--- config.mk ---
export PLATFORM = ihp-sg13g2
export DESIGN_NAME = param_router_flat
export DESIGN_NICKNAME = d
export VERILOG_FILES = /design/src/rtl/noc_pkg.sv /design/src/rtl/param_router_if.sv /design/src/rtl/router_fifo.sv /design/src/rtl/param_router.sv /design/src/flat_wrapper.sv
export SDC_FILE = /design/constraint.sdc
export NUM_CORES = 1
export LEC_CHECK = 0
export ABC_AREA = 1
export BUFFER_PORTS_ARGS = -buffer_cell sg13g2_buf_4
export CAP_MARGIN = 5
export CORE_MARGIN = 24
export CORE_UTILIZATION = 40
export CTS_BUF_LIST = sg13g2_buf_16
export DETAILED_ROUTE_END_ITERATION = 8
export GPL_TIMING_DRIVEN = 0
export PLACE_DENSITY = 0.71
export SYNTH_ARGS = -nofsm -noshare
export SYNTH_HDL_FRONTEND = slang
export SYNTH_SLANG_ARGS = --single-unit
export TNS_END_PERCENT = 50
--- constraint.sdc ---
create_clock -name clk -period 1.5 [get_ports clk]
set_input_delay 0.3 -clock clk [delete_from_list [all_inputs] [get_ports clk]]
set_output_delay 0.3 -clock clk [all_outputs]
set_load 0.02 [all_outputs]
--- src/rtl/noc_pkg.sv ---
// Shared defaults and helpers for the parameterised router.
// Build option: PARAM_ROUTER_STATS_EN adds drop/forward statistics to param_router.
package noc_pkg;

  localparam int DEF_SIZE             = 8;
  localparam int DEF_PORT_COUNT       = 4;
  localparam int DEF_DESTINATION_BITS = 3;
  localparam int DEF_DEPTH_LOG2       = 2;

  function automatic int clog2(input int value);
    int result;
    result = 0;
    for (int i = 0; i < 32; i++) begin
      if ((1 << result) < value) result++;
    end
    return result;
  endfunction

endpackage

--- src/rtl/param_router_if.sv ---
// Bundles the router's input, output and routing-table signals.
// Handshake: a flit moves on a rising edge where req and ack are both high; the
// offering side keeps req/data stable until that edge, the taking side may drop ack freely.
interface param_router_if
  import noc_pkg::*;
#(
  parameter int SIZE             = DEF_SIZE,
  parameter int PORT_COUNT       = DEF_PORT_COUNT,
  parameter int DESTINATION_BITS = DEF_DESTINATION_BITS
);

  logic [PORT_COUNT-1:0]                  rx_req;
  logic [PORT_COUNT-1:0]                  rx_ack;
  logic [PORT_COUNT*SIZE-1:0]             rx_data;
  logic [PORT_COUNT-1:0]                  tx_req;
  logic [PORT_COUNT-1:0]                  tx_ack;
  logic [PORT_COUNT*SIZE-1:0]             tx_data;
  logic [PORT_COUNT*SIZE-1:0]             table_addr;
  logic [PORT_COUNT*DESTINATION_BITS-1:0] table_data;

  // master is the surrounding fabric, slave is the router itself
  modport master (
    output rx_req, rx_data, tx_ack, table_data,
    input  rx_ack, tx_req, tx_data, table_addr
  );

  modport slave (
    input  rx_req, rx_data, tx_ack, table_data,
    output rx_ack, tx_req, tx_data, table_addr
  );

endinterface

--- src/rtl/router_fifo.sv ---
// Per-input flit queue; pointers carry one extra wrap bit to tell full from empty.
module router_fifo #(
  parameter int SIZE       = 8,
  parameter int DEPTH_LOG2 = 2
) (
  input  logic            clk,
  input  logic            reset,
  input  logic            push,
  input  logic            pop,
  input  logic [SIZE-1:0] din,
  output logic [SIZE-1:0] head,
  output logic            full,
  output logic            empty
);

  localparam int DEPTH = 1 << DEPTH_LOG2;
  localparam int PW    = DEPTH_LOG2 + 1;

  logic [SIZE-1:0] mem [DEPTH];
  logic [PW-1:0]   wr_ptr;
  logic [PW-1:0]   rd_ptr;

  assign empty = (wr_ptr == rd_ptr);
  assign full  = (wr_ptr[DEPTH_LOG2] != rd_ptr[DEPTH_LOG2]) &&
                 (wr_ptr[DEPTH_LOG2-1:0] == rd_ptr[DEPTH_LOG2-1:0]);
  assign head  = mem[rd_ptr[DEPTH_LOG2-1:0]];

  always_ff @(posedge clk or negedge reset) begin
    if (!reset) begin
      wr_ptr <= '0;
      rd_ptr <= '0;
    end else begin
      if (push && !full)  wr_ptr <= wr_ptr + PW'(1);
      if (pop  && !empty) rd_ptr <= rd_ptr + PW'(1);
    end
  end

  always_ff @(posedge clk) begin
    if (push && !full) mem[wr_ptr[DEPTH_LOG2-1:0]] <= din;
  end

endmodule

--- src/rtl/param_router.sv ---
// Input-queued crossbar router with per-output round-robin arbitration and registered outputs.
// Build option: PARAM_ROUTER_STATS_EN adds drop_count and fwd_count statistics ports.
module param_router
  import noc_pkg::*;
#(
  parameter int SIZE             = DEF_SIZE,
  parameter int PORT_COUNT       = DEF_PORT_COUNT,
  parameter int DESTINATION_BITS = DEF_DESTINATION_BITS,
  parameter int DEPTH_LOG2       = DEF_DEPTH_LOG2
) (
  input  logic                         clk,
  input  logic                         reset,
  param_router_if.slave                bus
`ifdef PARAM_ROUTER_STATS_EN
  ,
  output logic [15:0]                  drop_count,
  output logic [PORT_COUNT*16-1:0]     fwd_count
`endif
);

  localparam int RR_W = (PORT_COUNT > 1) ? clog2(PORT_COUNT) : 1;
  localparam int DW1  = DESTINATION_BITS + 1;

  logic                        ready_q;
  logic [PORT_COUNT-1:0]       full;
  logic [PORT_COUNT-1:0]       empty;
  logic [PORT_COUNT-1:0]       push;
  logic [PORT_COUNT-1:0]       pop;
  logic [PORT_COUNT-1:0]       drop;
  logic [SIZE-1:0]             head     [PORT_COUNT];
  logic [DESTINATION_BITS-1:0] dest     [PORT_COUNT];
  logic [RR_W-1:0]             rr       [PORT_COUNT];
  logic [RR_W-1:0]             winner   [PORT_COUNT];
  logic [PORT_COUNT-1:0]       gnt_vld;
  logic [PORT_COUNT-1:0]       out_free;
  logic [PORT_COUNT-1:0]       tx_req_q;
  logic [SIZE-1:0]             tx_data_q [PORT_COUNT];

  // ready_q holds rx_ack low until the first edge after reset release
  assign bus.rx_ack = {PORT_COUNT{ready_q}} & ~full;
  assign push       = bus.rx_req & bus.rx_ack;
  assign bus.tx_req = tx_req_q;

  for (genvar p = 0; p < PORT_COUNT; p++) begin : g_in
    router_fifo #(
      .SIZE       (SIZE),
      .DEPTH_LOG2 (DEPTH_LOG2)
    ) u_fifo (
      .clk   (clk),
      .reset (reset),
      .push  (push[p]),
      .pop   (pop[p]),
      .din   (bus.rx_data[p*SIZE +: SIZE]),
      .head  (head[p]),
      .full  (full[p]),
      .empty (empty[p])
    );

    assign dest[p] = bus.table_data[p*DESTINATION_BITS +: DESTINATION_BITS];
    // a head routed past the last output is thrown away without arbitration
    assign drop[p] = !empty[p] && ({1'b0, dest[p]} >= DW1'(PORT_COUNT));
  end

  always_comb begin
    for (int i = 0; i < PORT_COUNT; i++) begin
      bus.table_addr[i*SIZE +: SIZE] = head[i];
      bus.tx_data[i*SIZE +: SIZE]    = tx_data_q[i];
    end
  end

  always_comb begin
    int idx;
    idx      = 0;
    gnt_vld  = '0;
    out_free = '0;
    pop      = drop;
    for (int o = 0; o < PORT_COUNT; o++) begin
      winner[o]   = '0;
      out_free[o] = !tx_req_q[o] || bus.tx_ack[o];
      for (int i = 0; i < PORT_COUNT; i++) begin
        idx = int'(rr[o]) + i;
        if (idx >= PORT_COUNT) idx = idx - PORT_COUNT;
        if (!gnt_vld[o] && !empty[idx] && (dest[idx] == DESTINATION_BITS'(o))) begin
          gnt_vld[o] = 1'b1;
          winner[o]  = RR_W'(idx);
        end
      end
      if (gnt_vld[o] && out_free[o]) pop[winner[o]] = 1'b1;
    end
  end

  always_ff @(posedge clk or negedge reset) begin
    if (!reset) begin
      ready_q  <= 1'b0;
      tx_req_q <= '0;
      for (int o = 0; o < PORT_COUNT; o++) begin
        rr[o]        <= '0;
        tx_data_q[o] <= '0;
      end
    end else begin
      ready_q <= 1'b1;
      for (int o = 0; o < PORT_COUNT; o++) begin
        if (out_free[o]) begin
          if (gnt_vld[o]) begin
            tx_req_q[o]  <= 1'b1;
            tx_data_q[o] <= head[winner[o]];
            rr[o]        <= (winner[o] == RR_W'(PORT_COUNT - 1)) ? '0 : winner[o] + RR_W'(1);
          end else begin
            tx_req_q[o] <= 1'b0;
          end
        end
      end
    end
  end

`ifdef PARAM_ROUTER_STATS_EN
  logic [16:0] drop_sum;

  always_comb begin
    drop_sum = {1'b0, drop_count};
    for (int p = 0; p < PORT_COUNT; p++) drop_sum = drop_sum + 17'(drop[p]);
  end

  always_ff @(posedge clk or negedge reset) begin
    if (!reset) begin
      drop_count <= '0;
      fwd_count  <= '0;
    end else begin
      drop_count <= drop_sum[16] ? 16'hFFFF : drop_sum[15:0];
      for (int o = 0; o < PORT_COUNT; o++) begin
        if (tx_req_q[o] && bus.tx_ack[o])
          fwd_count[o*16 +: 16] <= fwd_count[o*16 +: 16] + 16'd1;
      end
    end
  end
`endif

endmodule

--- src/flat_wrapper.sv ---
// flat-port wrapper written by rule: the top's interface ports become plain ports
module param_router_flat import noc_pkg::*;
#(
  parameter int SIZE             = DEF_SIZE,
  parameter int PORT_COUNT       = DEF_PORT_COUNT,
  parameter int DESTINATION_BITS = DEF_DESTINATION_BITS,
  parameter int DEPTH_LOG2       = DEF_DEPTH_LOG2
)
  (clk, reset, bus_rx_req, bus_rx_data, bus_tx_ack, bus_table_data, bus_rx_ack, bus_tx_req, bus_tx_data, bus_table_addr);
  param_router_if #(.SIZE(SIZE), .PORT_COUNT(PORT_COUNT), .DESTINATION_BITS(DESTINATION_BITS)) bus_i ();
  input  logic clk;
  input  logic reset;
  input wire logic [$bits(bus_i.rx_req)-1:0] bus_rx_req;
  input wire logic [$bits(bus_i.rx_data)-1:0] bus_rx_data;
  input wire logic [$bits(bus_i.tx_ack)-1:0] bus_tx_ack;
  input wire logic [$bits(bus_i.table_data)-1:0] bus_table_data;
  output wire logic [$bits(bus_i.rx_ack)-1:0] bus_rx_ack;
  output wire logic [$bits(bus_i.tx_req)-1:0] bus_tx_req;
  output wire logic [$bits(bus_i.tx_data)-1:0] bus_tx_data;
  output wire logic [$bits(bus_i.table_addr)-1:0] bus_table_addr;
  assign bus_i.rx_req = bus_rx_req;
  assign bus_i.rx_data = bus_rx_data;
  assign bus_i.tx_ack = bus_tx_ack;
  assign bus_i.table_data = bus_table_data;
  assign bus_rx_ack = bus_i.rx_ack;
  assign bus_tx_req = bus_i.tx_req;
  assign bus_tx_data = bus_i.tx_data;
  assign bus_table_addr = bus_i.table_addr;
  param_router #(.SIZE(SIZE), .PORT_COUNT(PORT_COUNT), .DESTINATION_BITS(DESTINATION_BITS), .DEPTH_LOG2(DEPTH_LOG2)) u_core (.clk(clk), .reset(reset), .bus(bus_i));
endmodule
After elaboration in Yosys (flattened, before gate mapping):

Memory sizes are Yosys's and may differ from the RTL's.
Cells that the tools add are included.
W data, S select, Z words.

* register bits after elaboration: 69
* memory bits (writable): 128
* input port bits: 54
* output and inout port bits: 72
* word-level logic and storage cells: 472
* memories kept: 4

* add/subtract/negate cells: 40
* order comparisons: 64
* equal/unequal tests: 28
* mux-type cells: 184
* bitwise operators: 27
* reduce and logical (&&, ||, !) cells: 104

Memory list
* u_core.g_in[0].u_fifo.mem: depth 4, bits a word 8, rd ports 1, clocked after Yosys merged registers in 0, wr ports 1, RTL line router_fifo.sv:19 `logic [SIZE-1:0] mem [DEPTH];`
* u_core.g_in[1].u_fifo.mem: depth 4, bits a word 8, rd ports 1, clocked after Yosys merged registers in 0, wr ports 1, RTL line router_fifo.sv:19
* u_core.g_in[2].u_fifo.mem: depth 4, bits a word 8, rd ports 1, clocked after Yosys merged registers in 0, wr ports 1, RTL line router_fifo.sv:19
* u_core.g_in[3].u_fifo.mem: depth 4, bits a word 8, rd ports 1, clocked after Yosys merged registers in 0, wr ports 1, RTL line router_fifo.sv:19

Operators by type and width (number)
* $ge A32 B3 Y1 const B: 16
* $lt A32 B4 Y1 const B: 16
* $mux W32: 16
* $not A32 Y32: 16
* $ge A32 B4 Y1 const B: 12
* $sub A32 B4 Y32 const B: 12
* $bmux W3 S2: 16
* $mux W3: 32
* $bmux W8 S2: 4
* $mux W1: 64
* $mux W8: 8
* $logic_and A1 B1 Y1: 52
* $logic_not A1 Y1: 40
* $mux W2: 20
* $bmux W1 S2: 16
* $add A2 B2 Y3 const B: 8
* $add A3 B1 Y3 const B: 8
* $eq A3 B2 Y1 const B: 8
* $ge A3 B3 Y1 const B: 8
* $mux W4: 4
* $or A4 B4 Y4: 4
* $sub A2 B3 Y4 const B: 4
* $add A2 B1 Y3 const B: 4
* $eq A3 B1 Y1 const B: 4
* 15 further kinds: 55

Depth between registers and ports, before layout:

Gate-level depths: netlist of the first run.

* depth after elaboration: 34
* mapped depth: 19

By module:

From an unflattened synthesis of the first run, not the netlist that was laid out.

* cell total of the unflattened synthesis: 1536
* area, all modules: 21245.2 um2

By module, submodules not included
* router_fifo: instances 4, cells each 225, area an instance 3492.4 um2, sequential area each 1861.6 um2
* param_router: instances 1, cells each 636, area an instance 7275.5 um2, sequential area each 2204.5 um2

Least setup slack after synthesis of the first run:

Ideal clock, no wire load.

* path type: register to register
* start: register u_core.g_in[1].u_fifo.wr_ptr[0]
* end: register u_core.tx_data_q (netlist bit u_core.bus.tx_data[14])
* arrival: 1449 ps
* data required time: 1381 ps
* path slack: -68 ps
* stages on the path, launching flop included: 18
* clock period less this slack: 1568 ps
* path through: dfrbpq_1 buf_8 xnor2_1 nand3_1 buf_4 nand2_1 nand2_2 nand2_2 nand2_2 nor2_2 nand3_1 nor2_1 nor2_2 buf_2 nand3_1 nand3_1 nor2_1 nor2_1

* longest elaborated chain between the ends: 23
* elaborated cells between the ends (all ways): 40

Ends and longest elaborated chain
* start: declaration: RTL line router_fifo.sv:20 `logic [PW-1:0] wr_ptr;`
* start signal: assignment: RTL line router_fifo.sv:33 `if (push && !full) wr_ptr <= wr_ptr + PW'(1);`
* $eq A3 B3 Y1 (*): RTL line router_fifo.sv:23 `assign empty = (wr_ptr == rd_ptr);`
* $bmux W1 S2: RTL line param_router.sv:83 `if (!gnt_vld[o] && !empty[idx] && (dest[idx] == DESTINATION_BITS'(o))) begin`
* $mux W1 (not written as such) (2 in a row): RTL line param_router.sv:83
* $logic_not A1 Y1: RTL line param_router.sv:83
* $logic_and A1 B1 Y1: RTL line param_router.sv:83
* $mux W1: RTL line param_router.sv:83
* $logic_not A1 Y1: RTL line param_router.sv:83
* $logic_and A1 B1 Y1 (2 in a row): RTL line param_router.sv:83
* [... 2 more ...]
* $logic_and A1 B1 Y1 (2 in a row): RTL line param_router.sv:83
* $mux W1: RTL line param_router.sv:83
* $logic_not A1 Y1: RTL line param_router.sv:83
* $logic_and A1 B1 Y1 (2 in a row): RTL line param_router.sv:83
* $mux W2: RTL line param_router.sv:83
* $not A2 Y3 (not written as such): RTL line param_router.sv:106 `tx_data_q[o] <= head[winner[o]];`
* $bmux W8 S2: RTL line param_router.sv:106
* $mux W8 (not written as such) (2 in a row): RTL line param_router.sv:106
* end signal: indexed assignment: RTL line param_router.sv:106
* end: declaration: RTL line param_router.sv:37 `logic [SIZE-1:0] tx_data_q [PORT_COUNT];`

Mark *: on every way between the ends. The rest lies on a longest branch, timed or not. The select of a mux whose other input is x is not followed.
A chain may end at the register's enable or synchronous reset.

Worst setup path in the final report of the first run:

* start: register u_core.g_in[0].u_fifo.wr_ptr[1]
* end: register u_core.tx_data_q (netlist bit u_core.bus.tx_data[2])

* longest elaborated chain between the ends: 23
* elaborated cells between the ends (all ways): 40

Ends and longest elaborated chain (RTL line)
* start: declaration: router_fifo.sv:20
* start signal: assignment: router_fifo.sv:33
* $eq A3 B3 Y1 (*): router_fifo.sv:23
* $bmux W1 S2: param_router.sv:83
* $mux W1 (not written as such) (2 in a row): param_router.sv:83
* $logic_not A1 Y1: param_router.sv:83
* $logic_and A1 B1 Y1: param_router.sv:83
* $mux W1: param_router.sv:83
* $logic_not A1 Y1: param_router.sv:83
* $logic_and A1 B1 Y1 (2 in a row): param_router.sv:83
* [... 2 more ...]
* $logic_and A1 B1 Y1 (2 in a row): param_router.sv:83
* $mux W1: param_router.sv:83
* $logic_not A1 Y1: param_router.sv:83
* $logic_and A1 B1 Y1 (2 in a row): param_router.sv:83
* $mux W2: param_router.sv:83
* $not A2 Y3 (not written as such): param_router.sv:106
* $bmux W8 S2: param_router.sv:106
* $mux W8 (not written as such) (2 in a row): param_router.sv:106

Marked as above.

==> results of run 1 <==
## layer usage
layer   up-vias  part of all wire [%]  track usage [%]
Metal1     5964                     -                -
Metal2     5661                    50             23.0
Metal4       12                   9.1             1.14
Metal3      712                    40             14.3
Metal5        -                  0.10                0
## cells in the final DEF, fill, tap and decap left out, types with 85 or more instances in the layout
master / count
buf_4: 133
buf_1: 199
dfrbpq_1: 188
inv_1: 92
nand2_2: 131
nand3_1: 135
tiehi: 129
buf_8: 85
o21ai_1: 212
nand2_1: 229
nor2_1: 85
## synthesized netlist by cell type, types with 10 or more instances
library cell | number | area share, %
nor2b_1 | 30 | 1.3
dfrbpq_1 | 197 | 47
nand2_1 | 330 | 12
nor2_1 | 136 | 4.8
buf_8 | 12 | 1.4
a21oi_1 | 45 | 2.0
buf_4 | 10 | 0.71
nor3_1 | 21 | 0.94
inv_1 | 114 | 3.0
xnor2_1 | 27 | 1.9
o21ai_1 | 212 | 9.4
nand2_2 | 30 | 1.6
buf_1 | 62 | 2.2
nand2b_1 | 17 | 0.76
a22oi_1 | 24 | 1.3
nor2_2 | 20 | 1.1
nand3_1 | 135 | 6.0
## worst reg2reg max path, delay by kind of cell (launching register included)
kind,cells,stage delay (ns)
XOR/XNOR,1,0.12
AO/OA/AOI/OAI,1,0.07
AND/OR/NAND/NOR,13,0.99
flip-flops,1,0.21
buffers and inverters,6,0.61
## registers in the layout, indices dropped and copies added (netlist names)
signal / cells
u_core.rr: 8
u_core.ready_q: 1
u_core.g_in.u_fifo.mem: 128
u_core.g_in.u_fifo.wr_ptr: 12
u_core.bus.tx_req: 4
u_core.bus.tx_data: 32
u_core.g_in.u_fifo.rd_ptr: 12
## final cells by class
type,instances,area [um^2]
clock buffer,49,2220
clock inverter,5,27.2
sequential,197,9670
multi-input combinational,1056,9870
fill,2483,19900
inverter,118,789
buffer,71,1070
timing repair buffer,429,5820
tie,129,936
## timing repair
item                                    4_1_cts  5_1_grt
setup buffers                               178       96
resized for setup                           332      226
endpoints found under the setup margin      185      200
pin swaps                                   107      110
## worst min-delay path by stage
stage                                                   start                                          end  slack (ns)  cells past startpoint
finish                                          bus_rx_req[2]  u_core.g_in[2].u_fifo.wr_ptr[0]$_DFFE_PN0P_        0.21                      3
global route                                    bus_rx_req[2]  u_core.g_in[2].u_fifo.wr_ptr[0]$_DFFE_PN0P_        0.16                      3
CTS                                             bus_rx_req[1]  u_core.g_in[1].u_fifo.wr_ptr[0]$_DFFE_PN0P_        0.18                      3
detailed placement  u_core.g_in[3].u_fifo.mem[3][3]$_DFFE_PP_    u_core.g_in[3].u_fifo.mem[3][3]$_DFFE_PP_        0.28                      2
global placement    u_core.g_in[1].u_fifo.mem[1][2]$_DFFE_PP_    u_core.g_in[1].u_fifo.mem[1][2]$_DFFE_PP_        0.28                      2
floorplan           u_core.g_in[1].u_fifo.mem[0][2]$_DFFE_PP_    u_core.g_in[1].u_fifo.mem[0][2]$_DFFE_PP_        0.27                      2
## per-stage QoR
step | setup slack [ns] | area (um^2)
global placement | -0.498 | 23100
global route | -0.769 | 30400
detailed placement | -0.866 | 23600
finish | -0.625 | 30400
CTS | -0.510 | 28800
floorplan | -0.0573 | 21300
## cells by family (layout without fill, tap and decap cells)
family / Yosys count / in the layout / synth area share, %
flops: 197 / 197 / 47.4
compound gates: 282 / 282 / 12.8
xor+xnor: 33 / 33 / 2.35
other cells: 1 / 129 / 0.0356
simple gates: 741 / 741 / 29.6
buf+inv: 208 / 672 / 7.79
==> results.yml, run 1 <==
status:
  status: "finished, violations left"
  violations: "max-fanout violations, negative setup slack"
logic_synthesis:
  syn_area_um2: 20400
  ys_seq_elements: 197
  ys_seq_area_share_pct: 47.4
  avgSynthCellArea_um2: 13.9
  netlist_instances: 1462
  synth_cell_type_count: 29
  ys.warnings.count: 1
  synthFlopType: "dfrbpq_1"
drt:
  firstDrtPassIters: 5
  wl_metal2_um: 30000
  wl_metal4_um: 5400
  drt_iter0_drc: 910
  route.metal3.wl_um: 24000
  vias: 12300
  post_drt_wl_per_cell_um: 29.0
  ant_nets: 0
  routed_wl_um: 59500
  vias_per_cell: 6.01
  drc: 0
sta:
  finalClockSkew_ns: 0.0133
  fin_crit_sh_pct: 142
  hold_slack_ns: 0.208
  rsz0062_at_grt: "yes"
  worst_pin_slew_ns: 0.283
  finalSetupViolCount: 81
  drv_fanout: 1
  timing.fmax_ghz: 0.470
  setup_tns_ns: -29.51
  min_period_ns: 2.13
  fin_ws_ns: -0.625
  timing.slew.headroom_pct: 88.7
  hold_violations: 0
  final_max_slew_viol_count: 0
worst_setup_path:
  slowest_delay_ns: 0.21
  required_ns: 1.67
  crit_family: "simple AND/OR/NAND/NOR gates"
  crit_chain: "xnor2_1, nand3_1, buf_4, buf_16, buf_8, nand3_1, nand2_2, nand2_2, nand2_2, nand2_2, nand2_2, nand2_2, nand2_2, buf_8, buf_16, nor2_2, buf_1, nand2_1, nand2_1, nor2_1, a21oi_1"
  reg2reg_to: "u_core.bus.tx_data[2]$_DFFE_PN0P_"
  crit_type: "flop to flop"
  cp-end-kind: "flop"
  crit_top_cell: "nand2_2"
  worstPathMaxFanout: 8
  r2r-start: "u_core.g_in[0].u_fifo.wr_ptr[1]$_DFFE_PN0P_"
  cp_num_cells: 21
  crit_end: "u_core.bus.tx_data[2]$_DFFE_PN0P_"
  arrival_ns: 2.29
  cp_slowest_cell: "dfrbpq_2"
  critPathBufInv: 6
  r2r_setup_slack_ns: -0.63
  critPathLaunch: "u_core.g_in[0].u_fifo.wr_ptr[1]$_DFFE_PN0P_"
  startpoint_type: "flop"
  reg2reg_depth: 21
global_route:
  grt_pass1_wl_um: 82300
  overflow: 0
  antenna_found_initial: 0
  first_global_vias: 11800
  grtUsageTotal_pct: 9.34
  grt_max_degree: 17
die:
  die_x_um: 274
  num_io_pins: 126
  taps: 0
  dieArea_um2: 74900
  num_rows: 59
  start_util_pct: 40.5
  core-area_um2: 50300
  die_y_um: 274
job:
  drv_cap: 0
finish:
  antenna_cells: 0
  nets: 2105
  utilization_pct: 60.4
  area_growth_pct: 49.4
  stdcell_count: 2054
  drive_gt1_share_pct: 31.1
clock_network:
  cts_tree: "built"
  numCtsBuffers: 49
  clkTransAtPathRegs_ns: 0.02
  cts_root_buffer: "buf_16"
  clock-sinks: 197
  cts_buffer_depth: 3
  clk_latency_ns: 0.30
  ctsHoldBuffers: 0
  htreeDepth: 5
placement:
  io_buffers: 125
  gp_congestion: 0.514
  dpl.hpwl_um: 39400
  placed_cells: 1774
min_path:
  worstHoldPathType: "input port to flop"
Power of run 1 is not shown: default switching activity piles up to over one toggle a cycle in this logic, so the estimate is an artifact.
==> inputs of run 2 (changes only) <==
- PLACE_DENSITY: 0.71 -> 0.69
- clock period: 1.5 -> 2.6 ns (I/O delays scaled with it)
==> run 2 against run 1 <==
The flow finishes with violations (max-fanout violations). Clock skew is 0.0015 ns higher. Global-route usage shrank 0.89 points. Design area is 15% lower. Critical endpoint is now u_core.bus.tx_data[27]$_DFFE_PN0P_. Sequential share of layout area grew 5.6 points. Count of clock-buffer cells in the layout unchanged. First-iteration DRC count shrank 24%. Die area unchanged. Non-clock buffer count fell by 225. Via count is 14% lower. Register-to-register slack improved by 0.84 ns.
==> results.yml, run 2 (synthesis results as in run 1) <==
drt:
  routed_wl_um: 48900
  vias_per_cell: 5.82
  ant_nets: 0
  wl_metal4_um: 1980
  route.metal3.wl_um: 21800
  vias: 10600
  post_drt_wl_per_cell_um: 26.8
  wl_metal2_um: 25100
  firstDrtPassIters: 5
  drc: 0
  drt_iter0_drc: 689
finish:
  nets: 1880
  drive_gt1_share_pct: 14.4
  design_area_um2: 25800
  fill_cells: 2872
  area_growth_pct: 26.7
  antenna_cells: 0
  layout_common_cells: "nand2_1, o21ai_1, dfrbpq_1"
  largest_register_ffs: 128
  stdcell_count: 1829
  final_common_cell: "nand2_1"
clock_network:
  clock-sinks: 197
  cts_root_buffer: "buf_16"
  cts_tree: "built"
  numCtsBuffers: 49
  post_cts_resized: 0
  htreeDepth: 5
  clk_latency_ns: 0.30
  cts_buffer_depth: 3
  clkTransAtPathRegs_ns: 0.02
  ctsHoldBuffers: 0
  cts_setup_buffers: 0
sta:
  worst_pin_slew_ns: 0.428
  timing.fmax_ghz: 0.419
  timing.slew.headroom_pct: 82.9
  fin_ws_ns: 0.212
  setup_tns_ns: 0
  drv_fanout: 1
  finalSetupViolCount: 0
  hold_violations: 0
  min_period_ns: 2.39
  rsz0062_at_grt: "no"
  fin_crit_sh_pct: 91.8
  final_max_slew_viol_count: 0
  finalClockSkew_ns: 0.0148
status:
  status: "finished, violations left"
  violations: "max-fanout violations"
die:
  die_x_um: 274
  dieArea_um2: 74900
  taps: 0
  num_rows: 59
  core-area_um2: 50300
  start_util_pct: 40.5
  num_io_pins: 126
  die_y_um: 274
worst_setup_path:
  crit_chain: "buf_8, xnor2_1, nand3_1, buf_4, buf_1, nand2_1, nand3_1, nand2_1, nand2_2, nor3_2, nor2_1, buf_4, buf_1, inv_1, buf_2, buf_1, a21oi_1, a21oi_1"
  slowest_delay_ns: 0.21
  startpoint_type: "flop"
  cp-end-kind: "flop"
  cp_slowest_cell: "nand3_1"
  crit_top_cell: "buf_1"
  required_ns: 2.76
  r2r_setup_slack_ns: 0.21
  arrival_ns: 2.55
  worstPathMaxFanout: 8
  crit_type: "flop to flop"
placement:
  placed_cells: 1775
  placed_cell_area_um2: 23500
  io_buffers: 125
  dpl.hpwl_um: 38900
  gp_congestion: 0.500
  dp_slack_ns: 0.241
min_path:
  worstHoldPathType: "flop to flop"
global_route:
  first_global_vias: 10700
  grtUsageTotal_pct: 8.45
  grt_pass1_wl_um: 74300
  antenna_found_initial: 0
  overflow: 0
  grt_max_degree: 17
job:
  drv_cap: 0
-- run 2: cell types whose count changed in the layout (fill, tap and decap cells not counted), sizes merged --
cell | before | now
buf | 549 | 324
-- run 2: path summary, 6_finish.rpt --
check	startpoint	endpoint	cells past startpoint
worst max-delay path	u_core.g_in[1].u_fifo.rd_ptr[0]$_DFFE_PN0P_	u_core.bus.tx_data[27]$_DFFE_PN0P_	18
worst min register to register	u_core.g_in[1].u_fifo.mem[0][2]$_DFFE_PP_	u_core.g_in[1].u_fifo.mem[0][2]$_DFFE_PP_	2
worst min-delay path	u_core.g_in[1].u_fifo.mem[0][2]$_DFFE_PP_	u_core.g_in[1].u_fifo.mem[0][2]$_DFFE_PP_	2
max in group asynchronous	reset	u_core.bus.tx_data[23]$_DFFE_PN0P_	5
worst max register to register	u_core.g_in[1].u_fifo.rd_ptr[0]$_DFFE_PN0P_	u_core.bus.tx_data[27]$_DFFE_PN0P_	18
min in group asynchronous	reset	u_core.g_in[0].u_fifo.wr_ptr[2]$_DFFE_PN0P_	2
-- run 2: cell type report --
cell class                 count  area, um^2  share of cell area, %
buffer                        90         933                   3.62
clock buffer                  49        2220                   8.62
clock inverter                 5        27.2                  0.106
inverter                     118         653                   2.53
multi-input combinational   1056        9120                   35.3
sequential                   197        9650                   37.4
tie                          129         936                   3.63
timing repair buffer         185        2250                   8.72
-- run 2: per-stage QoR --
step                      util, %  hold slack [ns]
final                        51.3            0.288
after global routing         51.3            0.300
after CTS                    51.3            0.289
after detailed placement     46.8            0.282
after global placement       45.9            0.277
after floorplan                 -            0.266
-- run 2: metal layers --
| layer | share of wire [%] | vias up | GRT usage [%] |
|---|---|---|---|
| Metal3 | 45 | 310 | 13.6 |
| Metal4 | 4.0 | 6 | 0.198 |
| Metal1 | - | 5504 | - |
| Metal5 | 0.029 | - | 0 |
| Metal2 | 51 | 4817 | 20.7 |
-- run 2: critical path, delay by kind of cell, from the launching register on --
kind,cells,cell delay [ns]
XOR/XNOR,1,0.09
AO/OA/AOI/OAI,2,0.17
buffers and inverters,8,0.98
flip-flops,1,0.19
AND/OR/NAND/NOR,7,0.82
Power of run 2 is left out for the same reason.
